$ cat src/rtl/mem_access_pkg.sv
// rtl/mem_access_pkg.sv - memory-stage op encodings, FSM states and decode helper
package mem_access_pkg;

  localparam logic [2:0] LB  = 3'b000;
  localparam logic [2:0] LH  = 3'b001;
  localparam logic [2:0] LW  = 3'b010;
  localparam logic [2:0] LBU = 3'b100;
  localparam logic [2:0] LHU = 3'b101;
  localparam logic [2:0] SB  = 3'b000;
  localparam logic [2:0] SH  = 3'b001;
  localparam logic [2:0] SW  = 3'b010;

  localparam logic [1:0] MINST_NONE = 2'b11;

  typedef enum logic [1:0] {
    IDLE = 2'd0,
    REQ  = 2'd1,
    RESP = 2'd2
  } mem_state_t;

  // Unlisted funct3 values fall back to "no memory op" so they pass through.
  function automatic logic is_mem_op(input logic [3:0] minst);
    if (minst[3:2] == MINST_NONE) return 1'b0;
    if (minst[3]) return (minst[2:0] == SB) || (minst[2:0] == SH) || (minst[2:0] == SW);
    return (minst[2:0] == LB) || (minst[2:0] == LH) || (minst[2:0] == LW) ||
           (minst[2:0] == LBU) || (minst[2:0] == LHU);
  endfunction

endpackage

$ cat src/rtl/mem_access_if.sv
// rtl/mem_access_if.sv - single-outstanding request/grant/response data bus
interface mem_access_if;

  logic        dreq;
  logic        dwe;
  logic [31:0] daddr;
  logic [3:0]  dbe;
  logic [31:0] dwdata;
  logic        dgnt;
  logic        drvalid;
  logic [31:0] drdata;

  modport master (
    output dreq, dwe, daddr, dbe, dwdata,
    input  dgnt, drvalid, drdata
  );

  modport slave (
    input  dreq, dwe, daddr, dbe, dwdata,
    output dgnt, drvalid, drdata
  );

endinterface

$ cat src/rtl/mem_access_align.sv
// rtl/mem_access_align.sv - byte-lane steering for stores and extract/extend for loads
module mem_access_align
  import mem_access_pkg::*;
(
  input  logic [2:0]  st_funct3_i,
  input  logic [1:0]  st_off_i,
  input  logic [31:0] st_wdata_i,
  output logic [3:0]  st_be_o,
  output logic [31:0] st_wdata_o,
  output logic        st_misalign_o,
  input  logic [2:0]  ld_funct3_i,
  input  logic [1:0]  ld_off_i,
  input  logic [31:0] ld_rdata_i,
  output logic [31:0] ld_data_o
);

  logic [31:0] ld_shifted;

  // Store side is also used for load masks, so funct3[2] (unsigned) is ignored here.
  always_comb begin
    st_be_o       = 4'hF;
    st_misalign_o = 1'b0;
    st_wdata_o    = st_wdata_i << {st_off_i, 3'b000};
    case (st_funct3_i[1:0])
      2'b00: st_be_o = 4'b0001 << st_off_i;
      2'b01: begin
        st_be_o       = 4'b0011 << st_off_i;
        st_misalign_o = st_off_i[0];
      end
      default: st_misalign_o = (st_off_i != 2'b00);
    endcase
  end

  always_comb begin
    ld_shifted = ld_rdata_i >> {ld_off_i, 3'b000};
    case (ld_funct3_i)
      LB:      ld_data_o = {{24{ld_shifted[7]}}, ld_shifted[7:0]};
      LH:      ld_data_o = {{16{ld_shifted[15]}}, ld_shifted[15:0]};
      LBU:     ld_data_o = {24'h0, ld_shifted[7:0]};
      LHU:     ld_data_o = {16'h0, ld_shifted[15:0]};
      default: ld_data_o = ld_shifted;
    endcase
  end

endmodule

$ cat src/rtl/mem_access.sv
// rtl/mem_access.sv - RV32I memory stage: bus master FSM, writeback and misalign pulse
module mem_access
  import mem_access_pkg::*;
#(
  parameter int XLEN = 32
) (
  input  logic             clk,
  input  logic             reset,
  input  logic [3:0]       minst_i,
  input  logic [XLEN-1:0]  addr_i,
  input  logic [XLEN-1:0]  wdata_i,
  input  logic [4:0]       rd_i,
  input  logic             rdm_v_i,
  output logic             stall_o,
  mem_access_if.master     dbus,
  output logic             wb_v_o,
  output logic [4:0]       wb_rd_o,
  output logic [XLEN-1:0]  wb_data_o,
  output logic             misalign_o
);

  mem_state_t      state_q, state_d;
  logic [XLEN-1:0] addr_q, dwdata_q, wb_data_q;
  logic [3:0]      dbe_q;
  logic [2:0]      funct3_q;
  logic [4:0]      rd_q, wb_rd_q;
  logic            dwe_q, wb_v_q, misalign_q;

  logic            mem_op;
  logic [3:0]      st_be;
  logic [XLEN-1:0] st_wdata, ld_data;
  logic            st_misalign;

  assign mem_op = is_mem_op(minst_i);

  mem_access_align u_align (
    .st_funct3_i   (minst_i[2:0]),
    .st_off_i      (addr_i[1:0]),
    .st_wdata_i    (wdata_i),
    .st_be_o       (st_be),
    .st_wdata_o    (st_wdata),
    .st_misalign_o (st_misalign),
    .ld_funct3_i   (funct3_q),
    .ld_off_i      (addr_q[1:0]),
    .ld_rdata_i    (dbus.drdata),
    .ld_data_o     (ld_data)
  );

  always_ff @(posedge clk) begin
    if (reset) begin
      state_q    <= IDLE;
      addr_q     <= '0;
      dwdata_q   <= '0;
      dbe_q      <= '0;
      dwe_q      <= 1'b0;
      funct3_q   <= '0;
      rd_q       <= '0;
      wb_v_q     <= 1'b0;
      wb_rd_q    <= '0;
      wb_data_q  <= '0;
      misalign_q <= 1'b0;
    end else begin
      state_q    <= state_d;
      wb_v_q     <= 1'b0;
      misalign_q <= 1'b0;
      case (state_q)
        IDLE: begin
          if (mem_op) begin
            if (st_misalign) begin
              misalign_q <= 1'b1;
            end else begin
              addr_q   <= addr_i;
              dwdata_q <= st_wdata;
              dbe_q    <= st_be;
              dwe_q    <= minst_i[3];
              funct3_q <= minst_i[2:0];
              rd_q     <= rd_i;
            end
          end else if (rdm_v_i && (rd_i != 5'd0)) begin
            wb_v_q    <= 1'b1;
            wb_rd_q   <= rd_i;
            wb_data_q <= addr_i;
          end
        end
        RESP: begin
          if (dbus.drvalid && (rd_q != 5'd0)) begin
            wb_v_q    <= 1'b1;
            wb_rd_q   <= rd_q;
            wb_data_q <= ld_data;
          end
        end
        default: ;
      endcase
    end
  end

  always_comb begin
    state_d = state_q;
    case (state_q)
      IDLE:    if (mem_op && !st_misalign) state_d = REQ;
      REQ:     if (dbus.dgnt) state_d = dwe_q ? IDLE : RESP;
      RESP:    if (dbus.drvalid) state_d = IDLE;
      default: state_d = IDLE;
    endcase
  end

  always_comb begin
    stall_o     = (state_q != IDLE);
    dbus.dreq   = (state_q == REQ);
    dbus.dwe    = dwe_q;
    dbus.daddr  = {addr_q[XLEN-1:2], 2'b00};
    dbus.dbe    = dbe_q;
    dbus.dwdata = dwdata_q;
    wb_v_o      = wb_v_q;
    wb_rd_o     = wb_rd_q;
    wb_data_o   = wb_data_q;
    misalign_o  = misalign_q;
  end

endmodule

$ cat src/flat_wrapper.sv
// flat-port wrapper written by rule: the top's interface ports become plain ports
module mem_access_flat import mem_access_pkg::*;
#(
  parameter int XLEN = 32
)
  (clk, reset, minst_i, addr_i, wdata_i, rd_i, rdm_v_i, stall_o, wb_v_o, wb_rd_o, wb_data_o, misalign_o, dbus_dreq, dbus_dwe, dbus_daddr, dbus_dbe, dbus_dwdata, dbus_dgnt, dbus_drvalid, dbus_drdata);
  mem_access_if dbus_i ();
  input  logic clk;
  input  logic reset;
  input  logic [3:0] minst_i;
  input  logic [XLEN-1:0] addr_i;
  input  logic [XLEN-1:0] wdata_i;
  input  logic [4:0] rd_i;
  input  logic rdm_v_i;
  output logic stall_o;
  output logic wb_v_o;
  output logic [4:0] wb_rd_o;
  output logic [XLEN-1:0] wb_data_o;
  output logic misalign_o;
  output wire logic [$bits(dbus_i.dreq)-1:0] dbus_dreq;
  output wire logic [$bits(dbus_i.dwe)-1:0] dbus_dwe;
  output wire logic [$bits(dbus_i.daddr)-1:0] dbus_daddr;
  output wire logic [$bits(dbus_i.dbe)-1:0] dbus_dbe;
  output wire logic [$bits(dbus_i.dwdata)-1:0] dbus_dwdata;
  input wire logic [$bits(dbus_i.dgnt)-1:0] dbus_dgnt;
  input wire logic [$bits(dbus_i.drvalid)-1:0] dbus_drvalid;
  input wire logic [$bits(dbus_i.drdata)-1:0] dbus_drdata;
  assign dbus_dreq = dbus_i.dreq;
  assign dbus_dwe = dbus_i.dwe;
  assign dbus_daddr = dbus_i.daddr;
  assign dbus_dbe = dbus_i.dbe;
  assign dbus_dwdata = dbus_i.dwdata;
  assign dbus_i.dgnt = dbus_dgnt;
  assign dbus_i.drvalid = dbus_drvalid;
  assign dbus_i.drdata = dbus_drdata;
  mem_access #(.XLEN(XLEN)) u_core (.clk(clk), .reset(reset), .minst_i(minst_i), .addr_i(addr_i), .wdata_i(wdata_i), .rd_i(rd_i), .rdm_v_i(rdm_v_i), .stall_o(stall_o), .dbus(dbus_i), .wb_v_o(wb_v_o), .wb_rd_o(wb_rd_o), .wb_data_o(wb_data_o), .misalign_o(misalign_o));
endmodule
$ cat config.mk
export PLATFORM = asap7
export DESIGN_NAME = mem_access_flat
export DESIGN_NICKNAME = d
export VERILOG_FILES = /design/src/rtl/mem_access_pkg.sv /design/src/rtl/mem_access_if.sv /design/src/rtl/mem_access_align.sv /design/src/rtl/mem_access.sv /design/src/flat_wrapper.sv
export SDC_FILE = /design/constraint.sdc
export NUM_CORES = 1
export LEC_CHECK = 0
export ABC_AREA = 1
export BUFFER_PORTS_ARGS = -buffer_cell BUFx2_ASAP7_75t_R
export CAP_MARGIN = 5
export CORE_ASPECT_RATIO = 2
export CORE_MARGIN = 1
export CORE_UTILIZATION = 35
export CORNER = WC
export DETAILED_ROUTE_END_ITERATION = 6
export HOLD_SLACK_MARGIN = 10.0
export SLEW_MARGIN = 20
export SYNTH_ARGS = -nofsm -noshare
export SYNTH_HDL_FRONTEND = slang
export SYNTH_HIERARCHICAL = 1
export SYNTH_MINIMUM_KEEP_SIZE = 0
export SYNTH_SLANG_ARGS = --single-unit
$ cat constraint.sdc
# times in ps, capacitances in fF
create_clock -name clk -period 485 [get_ports clk]
set_input_delay 0 -clock clk [delete_from_list [all_inputs] [get_ports clk]]
set_output_delay 0 -clock clk [all_outputs]
set_load 5 [all_outputs]
# After elaboration in Yosys (flattened, before gate mapping)
# Index checks and enable logic that the tools add are counted.
# word_totals
word_cells,84
ff_bits,118
input_bits,110
# op_classes
shift,4
bitwise_logic,3
n_mux,28
n_eq_ne,17
reduce_logical,21
# op_table
cell,count
32-bit case mux with 4 select lines,1
32-bit 2-to-1 mux,3
32-bit case mux with 2 select lines,1
32-bit by 5-bit << shifter with 32-bit output,1
32-bit by 5-bit >> shifter with 32-bit output,1
5-bit 2-to-1 mux,3
"3-bit == test, second input constant",4
1-bit 2-to-1 mux,11
5-bit case mux with 2 select lines,1
5-bit nonzero test,2
2-bit 2-to-1 mux,4
"2-bit by 1-bit inequality test with 1-bit output, second input constant",4
4-bit case mux with 2 select lines,1
"3-bit by 1-bit == test with 1-bit output, second input constant",2
3-bit logical NOT,2
2-bit case mux with 3 select lines,1
3-bit AND reduction,2
2-bit nonzero test,3
"2-bit by 1-bit == test with 1-bit output, second input constant",2
"2-bit == test, second input constant",2
2-bit logical NOT,2
1-bit logical OR,4
"2-bit inequality test, second input constant",2
1-bit case mux with 2 select lines,2
8 further kinds,12

# Longest topological paths before layout
# Gate-level depths: netlist of run 1.
# depth
depth_word,10
mapped_depth,12
depth_no_buf,10

# Hierarchy
# Netlist of run 1, hierarchy kept.
# modules_own_cells
module,instances,area_each_um2,cells_per_inst
mem_access,1,90.527,789
mem_access_align,1,29.029,289

# Worst setup path before layout of run 1
# No wires, ideal clock.
# synth_timing
path_type,register to register
from,reg u_core.addr_q[1]
to,reg u_core.wb_data_q[22] (netlist: u_core/wb_data_o[22])
t_arrival_ps,415.3
setup_ps,30.0
setup_slack_ps,39.7
n_path_buf,2
period_less_slack_ps,445.3
path_stages_with_launch,11
required_time_ps,455.0
path_cell_list,DFFHQNx1 -> INVx1 -> BUFx3 -> NOR2x1 -> BUFx3 -> OAI21x1 -> NAND3x2 -> INVx1 -> OA21x2 -> AND2x2 -> NOR2x2
# synth_between
elab_chain_len,4
# synth_rtl
item,line,source
"start, declared",mem_access.sv:23,"logic [XLEN-1:0] addr_q, dwdata_q, wb_data_q;"
"start signal, assigned",mem_access.sv:72,addr_q <= addr_i;
32-bit by 5-bit >> shifter with 32-bit output,mem_access_align.sv:35,"ld_shifted = ld_rdata_i >> {ld_off_i, 3'b000};"
32-bit case mux with 4 select lines,mem_access_align.sv:36,case (ld_funct3_i)
via u_core.ld_data[22],mem_access.sv:31,"logic [XLEN-1:0] st_wdata, ld_data;"
32-bit 2-to-1 mux,mem_access.sv:86,if (dbus.drvalid && (rd_q != 5'd0)) begin
32-bit case mux with 2 select lines,mem_access.sv:66,case (state_q)
"end signal, assigned",mem_access.sv:82,wb_data_q <= addr_i;
"end signal, assigned",mem_access.sv:89,wb_data_q <= ld_data;
"end, declared",mem_access.sv:23,
# The timed path passes the listed nets, and every way through them passes these cells. The select of a mux whose other input is x is not followed.
# A chain may end at the register's enable or synchronous reset.

# Worst setup path after layout of run 1
# layout_timing
from,reg u_core.addr_q[0]
to,reg u_core.wb_data_q[18] (netlist: u_core/wb_data_o[18])
# Same word-level chain as after synthesis.

==> results.sh, run 1 <==
export IMPL_final_max_slew_viol_count=0
export IMPL_syn_cell_area_um2=120
export IMPL_hpwl_um=2440
export IMPL_timing_hold_ws_ps=10.3
export IMPL_synth_top_area_frac=0.288
export IMPL_fmax_ghz=2.15
export IMPL_ys_types=27
export IMPL_crit_required_ps=575
export IMPL_critPathKind="reg2reg"
export IMPL_cp_start_kind="register"
export IMPL_routed_wl_um=3170
export IMPL_grt_pass1_wl_um=4890
export IMPL_syn_to_final_growth_pct=34.2
export IMPL_worst_pin_slew_ps=200
export IMPL_path_cells="INVx2, INVx8, NAND2x1, NAND2x1, NAND3x2, BUFx6f, NAND3x2, INVx1, OA21x2, AND2x2, NOR2x2"
export IMPL_coreArea_um2=337
export IMPL_clockBufferDepth=2
export IMPL_vias_per_cell=5.73
export IMPL_clk_pin_slew_ps=18
export IMPL_die_w_um=15.1
export IMPL_grt_usage=0.0922
export IMPL_synth_seq_cells=118
export IMPL_slowest_stage="DFFHQNx1"
export IMPL_yosys_warnings=34
export IMPL_ios=220
export IMPL_p_leak_nw=2050
export IMPL_clkSinkCount=118
export IMPL_cts_buffers_inserted=17
export IMPL_synth_main_ff_cell="DFFHQNx1"
export IMPL_end_kind="register"
export IMPL_dr_pass1_iters=4
export IMPL_drt_iter0_markers=133
export IMPL_min_period_ps=465
export IMPL_wl_per_cell_um=1.89
export IMPL_cp_max_fo=25
export IMPL_hold_path_class="in2reg"
export IMPL_drive_gt1_frac=0.528
export IMPL_hold_start="addr_i[21]"
export IMPL_synth_async_sr_flop_share=0
export IMPL_ys_seq_area_frac=0.288
export IMPL_reg2reg_slack_ps=20
export IMPL_io_buffers=217
export IMPL_post_cts_repair_setup_buffers=0
export IMPL_r2r_cells=11
export IMPL_holdPathEnd="u_core/wb_data_o[21]"
export IMPL_drv_cap=0
export IMPL_fp_dieH_um=28.1
export IMPL_grt_overflow_total=0
export IMPL_tns_ps=0
export IMPL_clk_latency_ps=116
export IMPL_syn_inst=1078
export IMPL_synthTopCellsByCount="INVx1, OA21x2, DFFHQNx1, AOI21x1, BUFx2"
export IMPL_cts_max_level=4
export IMPL_syn_avg_cell_area_um2=0.111
export IMPL_ir_drop_mv=2.25
export IMPL_slowest_delay_ps=78
export IMPL_tritoncts="done"
export IMPL_die_area_um2=424
export IMPL_yosysMostFrequentCell="INVx1"
export IMPL_reg2reg_from="u_core/addr_q[0]"
export IMPL_globalplace_congestion=0.614
export IMPL_rsz0062_at_grt="false"
export IMPL_skew_ps=12.7
export IMPL_synthTopCellsByArea="DFFHQNx1, OA21x2, INVx1"
export IMPL_finalHoldViolations=0
export IMPL_synth_top_area_cell="DFFHQNx1"
export IMPL_grt_max_degree=56
export IMPL_slew_headroom=0.376
export IMPL_drcViolationCount=0
export IMPL_crit_arrival_ps=555
export IMPL_final_nets=1582
export IMPL_rows=96
export IMPL_start_util=0.354
export IMPL_n_antenna_cell=0
export IMPL_whs_path_depth=6
export IMPL_vias=9603
export IMPL_outcome="finished, final reports clean"
export IMPL_r2r_end="u_core/wb_data_o[18]"
export IMPL_setup_violations_final=0
export IMPL_clockRootBuffer="BUFx8"
export IMPL_fin_crit_sh=0.960
export IMPL_ant_nets=0
export IMPL_power_density_nw_per_um2=5920
export IMPL_grt_pass1_vias=9645
-- logic make-up after synthesis --
kind of cell | share of synthesized area
buf+inv | 0.172
compound gates | 0.300
simple gates | 0.240
flops | 0.288
other cells | 0.000366
-- per-layer routing --
layer  routed length [µm]  track usage
M6                      0            0
M7                      6            0
M2                   1120        0.173
M5                     86       0.0247
M4                    282       0.0407
M3                   1680        0.207
-- report_power, final --
group / switching (mW) / leakage [nW] / total [mW] / internal [mW]
Sequential: 0.00692 / 323 / 0.269 / 0.261
Combinational: 0.172 / 1560 / 0.304 / 0.131
Clock: 0.112 / 169 / 0.377 / 0.265
-- sequential cells by signal (all words and copies together) (netlist names) --
name and count:
u_core/addr_q 32, u_core/dbus.dbe 4, u_core/dbus.dwdata 32, u_core/dbus.dwe 1
u_core/funct3_q 3, u_core/misalign_o 1, u_core/rd_q 5, u_core/state_q 2
u_core/wb_data_o 32, u_core/wb_rd_o 5, u_core/wb_v_o 1
-- final cells by class --
type | count | area (µm²)
sequential | 118 | 34.4
tie | 2 | 0.0875
tap | 192 | 5.60
fill | 1812 | 177
timing repair buffer | 481 | 36.6
inverter | 255 | 11.4
multi-input combinational | 597 | 64.5
clock inverter | 2 | 0.190
clock buffer | 28 | 7.68
-- how the worst max path moves through the flow --
stage,from,endpoint,slack (ps),cells after the start
3_3_place_gp,u_core/addr_q[0],u_core/wb_data_o[17],28,11
3_5_place_dp,u_core/addr_q[0],u_core/wb_data_o[25],23,11
6_report,u_core/addr_q[0],u_core/wb_data_o[18],20,11
5_1_grt,u_core/addr_q[0],u_core/wb_data_o[31],4,11
2_1_floorplan,u_core/addr_q[1],u_core/wb_data_o[22],40,10
4_1_cts,u_core/state_q[1],u_core/wb_rd_o[3],12,11
-- metrics by stage --
stage | std cells | util | setup slack [ps] | power (mW) | instance area [µm²]
2_1_floorplan | 1079 | - | 39.7 | 0.503 | 120
3_3_place_gp | 1429 | 0.406 | 27.7 | 0.552 | 137
3_5_place_dp | 1429 | 0.406 | 23.2 | 0.553 | 137
4_1_cts | 1675 | 0.476 | 11.8 | 0.956 | 160
5_1_grt | 1675 | 0.476 | 4.48 | 0.979 | 160
6_report | 1675 | 0.476 | 19.6 | 0.950 | 160
-- critical path, delay by kind of cell, from the launching register on --
family	cells	cell delay, ps
AND/OR/NAND/NOR	6	180
buffers and inverters	4	139
flip-flops	1	78
AO/OA/AOI/OAI	1	36
-- layout by cell type, fill, tap and decap left out, types with 42 or more instances in the layout --
cell type  Yosys  layout
AND2x2        61      61
AO21x1        42      42
OAI21x1       63      63
NAND2x1       68      67
BUFx2         80     455
INVx1        252     249
NOR2x1        48      48
AOI21x1       82      82
DFFHQNx1     118     118
OA21x2       140     140
-- timing repair --
| action | 4_1_cts | 5_1_grt |
|---|---|---|
| resized for setup | 0 | 1 |
| hold endpoints to repair | 114 | 0 |
| setup endpoints to repair | 0 | 1 |
| hold buffers | 216 | 0 |
Note: power is estimated with default switching activity, not from simulation.
==> inputs of run 2 (changes only) <==
- CORE_UTILIZATION: 35 -> 45
- PLACE_DENSITY: unset -> 0.7
==> results.sh, run 2 (same netlist as run 1, synthesis figures left out) <==
export IMPL_outcome="finished, final reports clean"
export IMPL_cp_start_kind="register"
export IMPL_clkSinkCount=118
export IMPL_reg2reg_from="u_core/addr_q[0]"
export IMPL_r2r_end="u_core/wb_data_o[28]"
export IMPL_hold_start="wdata_i[16]"
export IMPL_coreArea_um2=263
export IMPL_fin_cells=1641
export IMPL_whs_path_depth=6
export IMPL_power_density_nw_per_um2=5910
export IMPL_ant_nets=0
export IMPL_min_period_ps=464
export IMPL_drcViolationCount=0
export IMPL_rsz0062_at_grt="false"
export IMPL_holdPathEnd="u_core/dbus.dwdata[16]"
export IMPL_ir_drop_mv=2.49
export IMPL_rows=85
export IMPL_grt_pass1_wl_um=4610
export IMPL_die_w_um=13.5
export IMPL_setup_violations_final=0
export IMPL_clk_pin_slew_ps=19
export IMPL_hpwl_um=2040
export IMPL_post_place_cells=1391
export IMPL_r2r_cells=11
export IMPL_slew_headroom=0.466
export IMPL_m3WireLength_um=1370
export IMPL_worst_slack_ps=20.8
export IMPL_clockBufferDepth=2
export IMPL_ios=220
export IMPL_routed_wl_um=2890
export IMPL_cts_max_level=4
export IMPL_drv_cap=0
export IMPL_hold_path_class="in2reg"
export IMPL_fmax_ghz=2.15
export IMPL_vias=9778
export IMPL_grt_max_degree=61
export IMPL_p_leak_nw=2020
export IMPL_grt_pass1_vias=9433
export IMPL_clk_latency_ps=114
export IMPL_wl_m2_um=1100
export IMPL_finalHoldViolations=0
export IMPL_cp_max_fo=30
export IMPL_wl_per_cell_um=1.76
export IMPL_vias_per_cell=5.96
export IMPL_cts_buffers_inserted=17
export IMPL_critPathKind="reg2reg"
export IMPL_reg2reg_slack_ps=21
export IMPL_post_cts_repair_setup_buffers=0
export IMPL_n_antenna_cell=0
export IMPL_drt_iter0_markers=85
export IMPL_fp_dieH_um=25.1
export IMPL_io_buffers=217
export IMPL_syn_to_final_growth_pct=32.8
export IMPL_tritoncts="done"
export IMPL_crit_arrival_ps=550
export IMPL_worst_pin_slew_ps=171
export IMPL_grt_overflow_total=0
export IMPL_dr_pass1_iters=3
export IMPL_tns_ps=0
export IMPL_final_util=0.604
export IMPL_timing_hold_ws_ps=14.2
export IMPL_clockRootBuffer="BUFx8"
export IMPL_end_kind="register"
export IMPL_crit_required_ps=571
export IMPL_final_max_slew_viol_count=0
export IMPL_grt_usage=0.107
export IMPL_fin_crit_sh=0.957
export IMPL_globalplace_congestion=0.571
export IMPL_final_common_cell="BUFx2"
export IMPL_skew_ps=10.0
export IMPL_drive_gt1_frac=0.523
export IMPL_pre_cts_ws_ps=15.7
export IMPL_final_nets=1568
export IMPL_die_area_um2=339
export IMPL_layout_common_cells="BUFx2, INVx1, OA21x2, DFFHQNx1, AOI21x1"
export IMPL_start_util=0.455
export IMPL_m4_length_um=334
## run 2: worst max-delay path by stage
stage,startpoint,to,cells past startpoint
3_3_place_gp,u_core/addr_q[0],u_core/wb_data_o[17],11
5_1_grt,u_core/addr_q[0],u_core/wb_data_o[28],11
6_report,u_core/addr_q[0],u_core/wb_data_o[28],11
4_1_cts,u_core/addr_q[0],u_core/wb_data_o[17],11
2_1_floorplan,u_core/addr_q[1],u_core/wb_data_o[22],10
3_5_place_dp,u_core/addr_q[0],u_core/wb_data_o[17],11
## run 2: timing repair
item                                   4_1_cts  5_1_grt
gates resized for setup                      0        4
setup endpoints to repair                    0       15
hold buffers                               215        1
endpoints found under the hold margin      117        1
## run 2: power breakdown
| part | leakage (nW) | switching [mW] | total, mW | internal [mW] |
|---|---|---|---|---|
| sequential | 323 | 0.00691 | 0.269 | 0.261 |
| clock | 165 | 0.116 | 0.370 | 0.254 |
| combinational | 1530 | 0.170 | 0.301 | 0.130 |
| total | 2020 | 0.292 | 0.939 | 0.645 |
## run 2: metal layers
layer	track usage	up-vias	share of wire
M1	-	4012	-
M2	0.235	5097	0.38
M3	0.209	580	0.47
M4	0.0508	89	0.12
M5	0.0297	0	0.028
M6	0	0	0
M7	0	-	0
## run 2: worst max-delay path, cell delays in order (launching register included)
cell,delay (ps)
DFFHQNx1,79
INVx2,42
BUFx12f,46
NAND2x1,21
AOI21x1,25
OAI21x1,26
BUFx6f,50
NAND3x1,31
INVx1,15
OA21x2,35
AND2x2,35
NOR2x2,15
## run 2: cell type report
type | count | area (µm²)
Fill cell | 1284 | 104
Multi-Input combinational cell | 597 | 64.5
Timing Repair Buffer | 467 | 35.7
Tap cell | 170 | 4.96
Clock buffer | 26 | 7.26
Sequential cell | 118 | 34.4
Tie cell | 2 | 0.0875
Clock inverter | 6 | 0.539
Inverter | 255 | 11.3
## run 2: stage by stage
stage,instance area (µm²),power [mW]
after floorplan,120,0.503
final,159,0.939
after CTS,158,0.940
after global placement,134,0.546
after detailed placement,134,0.547
after global routing,159,0.967
==> inputs of run 3 (changes only) <==
- clock period: 485 -> 545 ps (I/O delays scaled with it)
==> results.sh, run 3 (same netlist as run 1, synthesis figures left out) <==
export IMPL_reg2reg_from="u_core/addr_q[0]"
export IMPL_place_area_um2=134
export IMPL_clk_latency_ps=114
export IMPL_die_w_um=13.5
export IMPL_n_antenna_cell=0
export IMPL_rsz0062_at_grt="false"
export IMPL_r2r_cells=11
export IMPL_tritoncts="done"
export IMPL_routed_wl_um=2770
export IMPL_end_kind="register"
export IMPL_layout_common_cells="BUFx2, INVx1, OA21x2, DFFHQNx1, AOI21x1"
export IMPL_outcome="finished, final reports clean"
export IMPL_switchingPower_mw=0.256
export IMPL_clk_pin_slew_ps=18
export IMPL_cp_start_kind="register"
export IMPL_setup_violations_final=0
export IMPL_wl_m2_um=1080
export IMPL_fin_area_um2=155
export IMPL_clockPowerShare=0.392
export IMPL_r2r_end="u_core/wb_data_o[28]"
export IMPL_syn_to_final_growth_pct=29.9
export IMPL_slew_headroom=0.346
export IMPL_sw_frac_of_total=0.312
export IMPL_hold_path_class="in2reg"
export IMPL_reg2reg_slack_ps=44
export IMPL_m3WireLength_um=1280
export IMPL_coreArea_um2=263
export IMPL_min_period_ps=501
export IMPL_clockRootBuffer="BUFx8"
export IMPL_worst_slack_ps=44.5
export IMPL_crit_required_ps=647
export IMPL_critPathKind="reg2reg"
export IMPL_worstSetupStartpoint="u_core/addr_q[0]"
export IMPL_grt_pass1_wl_um=4460
export IMPL_m4_length_um=324
export IMPL_final_max_slew_viol_count=0
export IMPL_drive_gt1_frac=0.512
export IMPL_hold_start="wdata_i[22]"
export IMPL_die_area_um2=339
export IMPL_cts_buffers_inserted=17
export IMPL_fp_dieH_um=25.1
export IMPL_final_common_cell="BUFx2"
export IMPL_worst_pin_slew_ps=209
export IMPL_p_leak_nw=1940
export IMPL_clockBufferDepth=2
export IMPL_final_nets=1534
export IMPL_globalplace_congestion=0.559
export IMPL_p_seq_frac=0.291
export IMPL_grt_overflow_total=0
export IMPL_drcViolationCount=0
export IMPL_pre_cts_ws_ps=53.4
export IMPL_rows=85
export IMPL_timing_hold_ws_ps=13.2
export IMPL_fmax_ghz=2.00
export IMPL_final_util=0.591
export IMPL_crit_arrival_ps=602
export IMPL_skew_ps=9.46
export IMPL_finalHoldViolations=0
export IMPL_grt_pass1_vias=9137
export IMPL_post_cts_repair_setup_buffers=0
export IMPL_vias_per_cell=5.90
export IMPL_p_int_mw=0.563
export IMPL_critPathCapture="u_core/wb_data_o[28]"
export IMPL_ios=220
export IMPL_clkSinkCount=118
export IMPL_fin_crit_sh=0.918
export IMPL_wl_per_cell_um=1.72
export IMPL_drt_iter0_markers=121
export IMPL_grt_max_degree=68
export IMPL_cts_resized=0
export IMPL_dr_pass1_iters=3
export IMPL_ir_drop_mv=2.44
export IMPL_io_buffers=217
export IMPL_p_comb_frac=0.317
export IMPL_cts_max_level=4
export IMPL_ant_nets=0
export IMPL_cp_max_fo=25
export IMPL_vias=9484
export IMPL_drv_cap=0
export IMPL_tns_ps=0
export IMPL_hpwl_um=2030
export IMPL_start_util=0.455
export IMPL_power_density_nw_per_um2=5290
export IMPL_grt_usage=0.103
-- run 3: worst max-delay path, cell delays in order, from the launching register on --
cell and delay, ps:
DFFHQNx1 79, INVx2 47, INVx8 37, NAND2x1 34, NAND2x1 33, NAND3x2 75
BUFx6f 62, NAND3x1 20, INVx1 18, OA21x2 31, AND2x2 33, NOR2x2 16
-- run 3: worst min-delay path by stage --
stage	end	slack, ps	cells past startpoint
after detailed placement	u_core/state_q[1]	59	3
after floorplan	u_core/misalign_o	26	3
after CTS	u_core/addr_q[1]	10	5
after global routing	u_core/rd_q[2]	10	5
after global placement	u_core/state_q[1]	60	3
final	u_core/dbus.dwdata[22]	13	6
-- run 3: layout make-up --
cell class	count	area, µm²
fill	1313	107
multi-input combinational	597	64.5
timing repair buffer	433	32.3
inverter	255	11.3
tie	2	0.0875
clock buffer	25	7.06
tap	170	4.96
sequential	118	34.4
clock inverter	7	0.598
-- run 3: timing repair --
item                                    in CTS  in global routing
hold buffers                               188                  0
endpoints found under the hold margin      114                  0
endpoints found under the setup margin       0                  0
-- run 3: metrics by stage --
stage	power (mW)	std cells
4_1_cts	0.826	1607
3_3_place_gp	0.484	1387
3_5_place_dp	0.485	1387
2_1_floorplan	0.448	1079
5_1_grt	0.847	1607
6_report	0.822	1607
-- run 3: metal layers --
metal / vias to the layer above / part of all wire / global-route usage
M1: 3945 / - / -
M2: 4927 / 0.39 / 0.230
M3: 533 / 0.46 / 0.197
M4: 79 / 0.12 / 0.0486
M5: 0 / 0.033 / 0.0304
M6: 0 / 0 / 0
M7: - / 0 / 0
-- run 3: power by group through the flow --
stage / registers (mW) / clock network [mW] / logic (mW)
after global placement: 0.244 / 0 / 0.240
final: 0.239 / 0.322 / 0.261
after global routing: 0.240 / 0.334 / 0.273
after CTS: 0.239 / 0.326 / 0.261
after detailed placement: 0.244 / 0 / 0.241
after floorplan: 0.244 / 0 / 0.204
